File: config.mk
export PLATFORM = ihp-sg13g2
export DESIGN_NAME = lr35902_iobus_ctl
export DESIGN_NICKNAME = d
export VERILOG_FILES = /design/src/rtl/lr35902_iobus_pkg.sv /design/src/rtl/lr35902_iobus_dec.sv /design/src/rtl/lr35902_iobus_ctl.sv
export SDC_FILE = /design/constraint.sdc
export NUM_CORES = 1
export LEC_CHECK = 0
export ABC_AREA = 1
export BUFFER_PORTS_ARGS = -buffer_cell sg13g2_buf_2
export CORE_MARGIN = 22
export CORE_UTILIZATION = 50
export DETAILED_ROUTE_END_ITERATION = 10
export PLACE_DENSITY = 0.88
export SLEW_MARGIN = 20
export SYNTH_ARGS = -nofsm -noshare
export SYNTH_HDL_FRONTEND = slang
export SYNTH_SLANG_ARGS = --single-unit
File: constraint.sdc
create_clock -name clk -period 3 [get_ports clk]
set_input_delay 0 -clock clk [delete_from_list [all_inputs] [get_ports clk]]
set_output_delay 0 -clock clk [all_outputs]
set_load 0.01 [all_outputs]
File: src/rtl/lr35902_iobus_pkg.sv
// rtl/lr35902_iobus_pkg.sv - shared FSM encoding and default geometry for the LR35902 I/O bus controller
package lr35902_iobus_pkg;

    typedef enum logic [1:0] {
        ST_IDLE   = 2'd0,
        ST_ACCESS = 2'd1,
        ST_DONE   = 2'd2
    } state_t;

    localparam int DEF_NUM_SLV = 9;
    localparam int DEF_ADR_W   = 8;
    localparam int DEF_DATA_W  = 8;
    localparam int DEF_TIMEOUT = 15;

    // Slot 0 sits in the least significant byte.
    localparam logic [DEF_NUM_SLV*DEF_ADR_W-1:0] DEF_SLV_BASE =
        {8'h01, 8'h00, 8'h04, 8'h10, 8'h40, 8'h50, 8'h80, 8'h0F, 8'hFF};
    localparam logic [DEF_NUM_SLV*DEF_ADR_W-1:0] DEF_SLV_MASK =
        {8'hFE, 8'hFF, 8'hFC, 8'hF0, 8'hF0, 8'hFF, 8'h80, 8'hFF, 8'hFF};

endpackage

File: src/rtl/lr35902_iobus_dec.sv
// rtl/lr35902_iobus_dec.sv - masked priority address decoder, lowest matching slot wins
module lr35902_iobus_dec
    import lr35902_iobus_pkg::*;
#(
    parameter int                         NUM_SLV  = DEF_NUM_SLV,
    parameter int                         ADR_W    = DEF_ADR_W,
    parameter logic [NUM_SLV*ADR_W-1:0]   SLV_BASE = DEF_SLV_BASE,
    parameter logic [NUM_SLV*ADR_W-1:0]   SLV_MASK = DEF_SLV_MASK
) (
    input  logic [ADR_W-1:0]   adr,
    output logic [NUM_SLV-1:0] sel,
    output logic               hit
);

    always_comb begin
        sel = '0;
        hit = 1'b0;
        for (int i = 0; i < NUM_SLV; i++) begin
            if (!hit && ((adr & SLV_MASK[i*ADR_W +: ADR_W]) ==
                         (SLV_BASE[i*ADR_W +: ADR_W] & SLV_MASK[i*ADR_W +: ADR_W]))) begin
                sel[i] = 1'b1;
                hit    = 1'b1;
            end
        end
    end

endmodule

File: src/rtl/lr35902_iobus_ctl.sv
// rtl/lr35902_iobus_ctl.sv - LR35902 I/O bus controller; optional ready timeout via LR35902_IOBUS_TIMEOUT_EN
module lr35902_iobus_ctl
    import lr35902_iobus_pkg::*;
#(
    parameter int                         NUM_SLV  = DEF_NUM_SLV,
    parameter int                         ADR_W    = DEF_ADR_W,
    parameter int                         DATA_W   = DEF_DATA_W,
    parameter logic [NUM_SLV*ADR_W-1:0]   SLV_BASE = DEF_SLV_BASE,
    parameter logic [NUM_SLV*ADR_W-1:0]   SLV_MASK = DEF_SLV_MASK,
    parameter int                         TIMEOUT  = DEF_TIMEOUT
) (
    input  logic                      clk,
    input  logic                      reset,
    input  logic [ADR_W-1:0]          adr,
    input  logic                      req,
    input  logic                      we,
    input  logic [DATA_W-1:0]         wdata,
    output logic [DATA_W-1:0]         rdata,
    output logic                      ack,
    output logic                      err,
    output logic [NUM_SLV-1:0]        cs,
    output logic                      slv_we,
    output logic [DATA_W-1:0]         slv_wdata,
    input  logic [NUM_SLV*DATA_W-1:0] slv_rdata,
    input  logic [NUM_SLV-1:0]        slv_ready
);

    localparam int              CNT_W   = $clog2(TIMEOUT + 1);
    localparam logic [CNT_W-1:0] CNT_MAX = CNT_W'(TIMEOUT);

    state_t              state, state_nxt;
    logic [NUM_SLV-1:0]  dec_sel;
    logic                dec_hit;
    logic [DATA_W-1:0]   sel_rdata;
    logic                sel_ready;
    logic [CNT_W-1:0]    wait_cnt;
    logic                timeout_hit;
    logic                access_end;

    lr35902_iobus_dec #(
        .NUM_SLV  (NUM_SLV),
        .ADR_W    (ADR_W),
        .SLV_BASE (SLV_BASE),
        .SLV_MASK (SLV_MASK)
    ) u_dec (
        .adr (adr),
        .sel (dec_sel),
        .hit (dec_hit)
    );

    // cs is one-hot, so OR-ing the gated lanes is the mux.
    always_comb begin
        sel_rdata = '0;
        for (int i = 0; i < NUM_SLV; i++) begin
            sel_rdata = sel_rdata | (slv_rdata[i*DATA_W +: DATA_W] & {DATA_W{cs[i]}});
        end
    end

    assign sel_ready = |(cs & slv_ready);

`ifdef LR35902_IOBUS_TIMEOUT_EN
    logic err_q;
    assign timeout_hit = (cs != '0) && !sel_ready && (wait_cnt == CNT_W'(TIMEOUT - 1));
`else
    assign timeout_hit = 1'b0;
`endif

    // An unmapped access has cs==0 and finishes after a single ACCESS cycle.
    assign access_end = (state == ST_ACCESS) && ((cs == '0) || sel_ready || timeout_hit);

    always_ff @(posedge clk) begin
        if (!reset) state <= ST_IDLE;
        else        state <= state_nxt;
    end

    always_comb begin
        state_nxt = state;
        case (state)
            ST_IDLE:   if (req) state_nxt = ST_ACCESS;
            ST_ACCESS: if (access_end) state_nxt = ST_DONE;
            ST_DONE:   state_nxt = ST_IDLE;
            default:   state_nxt = ST_IDLE;
        endcase
    end

    always_comb begin
        ack = (state == ST_DONE);
`ifdef LR35902_IOBUS_TIMEOUT_EN
        err = (state == ST_DONE) && err_q;
`else
        err = 1'b0;
`endif
    end

    always_ff @(posedge clk) begin
        if (!reset) begin
            cs        <= '0;
            slv_we    <= 1'b0;
            slv_wdata <= '0;
            rdata     <= '1;
            wait_cnt  <= '0;
`ifdef LR35902_IOBUS_TIMEOUT_EN
            err_q     <= 1'b0;
`endif
        end else if (state == ST_IDLE && req) begin
            cs        <= dec_hit ? dec_sel : '0;
            slv_we    <= we;
            slv_wdata <= wdata;
            wait_cnt  <= '0;
        end else if (state == ST_ACCESS) begin
            if (wait_cnt != CNT_MAX) wait_cnt <= wait_cnt + 1'b1;
            if (access_end) begin
                cs     <= '0;
                slv_we <= 1'b0;
                // Writes, open-bus and timed-out accesses all read back all-ones.
                rdata  <= (sel_ready && !slv_we) ? sel_rdata : '1;
`ifdef LR35902_IOBUS_TIMEOUT_EN
                err_q  <= timeout_hit;
`endif
            end
        end
    end

endmodule

== Word-level counts from Yosys, hierarchy flattened ==
Index checks and enable logic that the tools add are counted.

* Output and inout port bits: 28
* Word-level logic and storage cells: 93
* Bits of input ports: 101
* Register bits: 28

* Bitwise operators: 19
* Muxes and demuxes: 28
* Reductions and logical operators: 31
* Equality and inequality tests: 10

{| class="wikitable"
|+ Operators by type and width
! kind !! count
|-
| $and A8 B8 Y8 || 9
|-
| $or A8 B8 Y8 || 8
|-
| $mux W9 || 4
|-
| $mux W1 || 20
|-
| $logic_not A8 Y1 || 2
|-
| $logic_and A1 B1 Y1 || 11
|-
| $and A9 B9 Y9 || 1
|-
| $logic_not A1 Y1 || 9
|-
| $logic_not A9 Y1 || 1
|-
| $reduce_or A9 Y1 || 1
|-
| $eq A8 B4 Y1 const B || 1
|-
| $eq A8 B7 Y1 const B || 1
|-
| $eq A8 B8 Y1 const B || 1
|-
| $mux W8 || 1
|-
| $eq A6 B1 Y1 const B || 1
|-
| $eq A4 B1 Y1 const B || 1
|-
| $eq A4 B3 Y1 const B || 1
|-
| $mux W2 || 2
|-
| $ne A2 B2 Y1 const B || 2
|-
| $pmux W2 S2 || 1
|-
| $reduce_and A2 Y1 || 2
|-
| $reduce_bool A2 Y1 || 2
|-
| $reduce_and A3 Y1 || 1
|-
| $eq A2 B1 Y1 const B || 1
|-
| 4 further kinds || 4
|}

== Longest topological paths before layout ==
* Depth after elaboration: 28
* Gate-level depth with buffers: 9
* Depth with buffers taken out: 9

== Modules after synthesis ==
Synthesis repeated with hierarchy kept, for this count alone.

* Cells, all modules: 314
* Area total of the unflattened synthesis: 3855.6 µm²

{| class="wikitable"
|+ By module, submodules not included
! module !! area each (µm²) !! instances !! sequential area each (µm²) !! cells an instance
|-
| lr35902_iobus_ctl || 3460.1 || 1 || 1371.7 || 265
|-
| lr35902_iobus_dec || 395.5 || 1 || 0.0 || 49
|}

== Least setup slack after synthesis ==
OpenSTA, ideal clock, no wires.

* Path kind: reg2reg
* From: reg cs[1]
* To: reg rdata[3]
* Arrival time: 889 ps
* Path slack: 1989 ps
* Stages on the path, launching flop included: 7
* Library setup time: 122 ps
* Clock period less this slack: 1011 ps
* Path buffers: 0
* Data required time: 2878 ps
* Cells stage by stage: dfrbpq_1 -> inv_1 -> o21ai_1 -> nor2_2 -> a21oi_1 -> nor2b_1 -> o21ai_1

* Cells in the longest elaborated chain, start to end: 10
* Elaborated cells between the ends (all ways): 17
* Classes of those cells: 1 x mux; 10 x bitwise; 6 x reduce/logical

{| class="wikitable"
|+ RTL lines
! element !! RTL line !! text
|-
| start, declared || lr35902_iobus_ctl.sv:21 || <nowiki>output logic [NUM_SLV-1:0] cs,</nowiki>
|-
| start signal, assigned || lr35902_iobus_ctl.sv:106 || <nowiki>cs <= dec_hit ? dec_sel : '0;</nowiki>
|-
| $and A8 B8 Y8 || lr35902_iobus_ctl.sv:55 || <nowiki>sel_rdata = sel_rdata | (slv_rdata[i*DATA_W +: DATA_W] & {DATA_W{cs[i]}});</nowiki>
|-
| $or A8 B8 Y8 (8 in series) || lr35902_iobus_ctl.sv:55 ||
|-
| $mux W8 || lr35902_iobus_ctl.sv:116 || <nowiki>rdata <= (sel_ready && !slv_we) ? sel_rdata : '1;</nowiki>
|-
| end signal, assigned || lr35902_iobus_ctl.sv:116 ||
|-
| end, declared || lr35902_iobus_ctl.sv:18 || <nowiki>output logic [DATA_W-1:0] rdata,</nowiki>
|}

Parallel ways exist; a longest one is shown, timed or not.
A chain may end at the register's enable or synchronous reset.

== Worst setup path in the final report ==
* From: reg cs[7]
* To: reg rdata[4]

* Cells in the longest elaborated chain, start to end: 5
* Elaborated cells between the ends (all ways): 11
* Classes of those cells: 1 x mux; 4 x bitwise; 6 x reduce/logical

{| class="wikitable"
|+ RTL lines
! element !! RTL line !! text
|-
| $and A9 B9 Y9 || lr35902_iobus_ctl.sv:59 || <nowiki>assign sel_ready = |(cs & slv_ready);</nowiki>
|-
| $reduce_or A9 Y1 || lr35902_iobus_ctl.sv:59 ||
|-
| $logic_or A1 B1 Y1 || lr35902_iobus_ctl.sv:69 || <nowiki>assign access_end = (state == ST_ACCESS) && ((cs == '0) || sel_ready || timeout_hit);</nowiki>
|-
| $logic_and A1 B1 Y1 || lr35902_iobus_ctl.sv:69 ||
|-
| $reduce_and A3 Y1 (no source line) || - ||
|}

Parallel ways exist; a longest one is shown, timed or not.

==> run summary <==
Status -> completed
Area added between synthesis and finish -> 36.7%
# rows -> 22
Top cell by count, worst path -> nand2_1
Routed Antenna Nets -> 0
Required @ worst endpoint -> 3.08 ns
Yosys cell types -> 21
CTS max path bufs -> 2
Routed len/inst -> 23.7 um
Port Buf Inserts -> 127
Sequential fraction of the synthesis area -> 38.2%
Hold WC Path Type -> in -> reg
Critical path's slowest cell -> dfrbpq_1
Final Hold Fails -> 0
Max incr delay on CP -> 0.26 ns
Die Ht -> 129 um
Worst skew pair latency -> 0.19 ns
Total GRT Usage -> 8.72%
Initial antenna violation count -> 0
Die extent in x -> 129 um
Starting Density -> 51.1%
TNS Setup -> 0 ns
Fin. max-slew vios -> 0
Placed Cells incl. Taps -> 444
Clock transition at path regs -> 0.05 ns
NumNets Final -> 553
CP Capture Type -> flip-flop
Clk_skew -> 0.00136 ns
Pins over their fanout limit -> 0
Tightest Pin Transition -> 0.287 ns
Pre-antenna DRT Iters -> 4
CTS root buf -> buf_4
Clock sink count -> 28
Final worst-path cycle share -> 50.5%
Bufs and invs on worst path -> 4
Arrival time worst endpoint -> 1.60 ns
RePlAce Congestion -> 0.566
Iter 0 DRT Violations -> 154
CTS tree -> done
Multi-input gate area -> 1740 um2
HPWL Detailed -> 9.41 mm
Fin cells -> 450
Post-Syn Area -> 3590 um2
Mapped Cells -> 287
Overflow after GRT -> 0
Worst hold slack -> 0.00475 ns
First-pass GRT wire length -> 15.8 mm
# setup viols final -> 0
Synth warnings -> 1
Commonest non-fill, non-tap cell in the layout -> buf_2
Crit-path max FO -> 8
Crit-path leading delay family -> buffers and inverters
Vias per cell -> 5.22
Largest net degree at the start of global routing -> 9
Max cap viols -> 0
Leading cell types in the layout, fill and taps excluded -> buf_2 (127), nand2_1 (76), a21oi_1 (46)
Number of global-route vias before repair -> 2387
Power Total -> 0.811 mW
Tmin final -> 1.52 ns
RSZ-0062 raised after global routing -> no
Cell chain of the critical path -> buf_1, nand2_1, nand2_1, nor2_1, nand3_1, nand2_2, buf_1, buf_1, inv_1, nand2_1, nand2_1
CP startpoint kind -> flip-flop
Post-cts resize count -> 0
H-Tree Depth -> 2
Worst relative slew slack -> 88.6%
Postcts setup bufs -> 0
Syn avg cell area -> 12.5 um2
# DRC -> 0
Fill count -> 396
VDD IR max -> 2.34 mV
Critical path type -> reg -> reg
Die ar. -> 16600 um2
Final WL -> 10.7 mm
Pwr dens -> 165 nW/um2
Sequential Area -> 1370 um2
IO Pins -> 129
Antenna cell count -> 0
Share of cells above drive strength 1 -> 29.8%
Inserted Clock Buffers -> 5
Post-synthesis register bit count -> 28
# Taps -> 0
Area of the core -> 7030 um2
Max Clk Rate -> 660 MHz
LEAKAGE -> 154 nW
Routed vias -> 2347
==> state kept, by name, summed over array words and instances (netlist names) <==
register	flops
slv_we	1
rdata	8
cs	9
slv_wdata	8
state	2
==> cell type report <==
cell class	count	share of cell area, %
clock buffer	5	1.48
inverter	37	4.10
multi-input combinational	203	35.5
sequential	28	27.9
tie	29	4.29
timing repair buffer	148	26.7
==> layer usage <==
metal / share of wire (%) / GRT usage [%] / up-vias / routed length (um)
Metal2: 55 / 24.4 / 1008 / 5920
Metal5: 0.20 / 0 / - / 21
Metal1: - / - / 1257 / -
Metal3: 41 / 12.0 / 80 / 4340
Metal4: 3.7 / 0.175 / 2 / 393
==> synth_stat cells <==
cell type | number | area [um2]
nor4_1 | 2 | 21.8
nor2_1 | 11 | 79.8
nand2_2 | 1 | 10.9
nand3_1 | 25 | 227
buf_8 | 7 | 165
inv_1 | 37 | 201
buf_1 | 5 | 36.3
buf_4 | 3 | 43.5
nand2_1 | 76 | 552
nor2_2 | 1 | 10.9
nor2b_1 | 6 | 54.4
a21oi_1 | 46 | 417
tielo | 1 | 7.26
a221oi_1 | 8 | 116
tiehi | 1 | 7.26
o21ai_1 | 15 | 136
dfrbpq_1 | 28 | 1370
nand4_1 | 4 | 43.5
nand2b_1 | 2 | 18.1
and2_1 | 6 | 54.4
buf_2 | 2 | 18.1
==> final timing paths <==
check | from | to | slack [ns] | cells past startpoint
worst min-delay path | adr[7] | cs[2]$_SDFFE_PN0P_ | 0.005 | 3
worst max register to register | cs[7]$_SDFFE_PN0P_ | rdata[4]$_SDFFE_PN1P_ | 1.48 | 11
worst max-delay path | cs[7]$_SDFFE_PN0P_ | rdata[4]$_SDFFE_PN1P_ | 1.48 | 11
worst min register to register | slv_wdata[0]$_SDFFE_PN0P_ | slv_wdata[0]$_SDFFE_PN0P_ | 0.29 | 2
==> where the power goes <==
part | internal [mW] | total (mW) | switching (mW)
Clock | 0.0617 | 0.136 | 0.0738
Sequential | 0.522 | 0.531 | 0.00949
Combinational | 0.0697 | 0.144 | 0.0747
Total | 0.653 | 0.811 | 0.158
==> kinds of logic after synthesis <==
kind of cell	count (synthesis)	share of synthesized area (%)
buf+inv	54	12.9
flops	28	38.2
other cells	2	0.404
simple gates	134	29.8
compound gates	69	18.6
==> per-stage QoR <==
stage               setup WS (ns)  instance area, um2  utilization, %
floorplan                    1.99                3790               -
global placement             1.58                4820            68.6
detailed placement           1.49                4820            68.6
CTS                          1.47                4910            69.9
global route                 1.28                4910            69.9
finish                       1.48                4910            69.9
==> timing repair <==
action                                 in CTS  in global routing
endpoints found under the hold margin       1                  0
hold buffers                                1                  0
setup endpoints to repair                   0                  0
==> worst register-to-register path: stages, from the launching register on <==
cell and delay (ns):
dfrbpq_1 0.26, buf_1 0.16, nand2_1 0.05, nand2_1 0.06
nor2_1 0.09, nand3_1 0.14, nand2_2 0.09, buf_1 0.15
buf_1 0.17, inv_1 0.12, nand2_1 0.06, nand2_1 0.06
(Power assumes the default switching activity.)
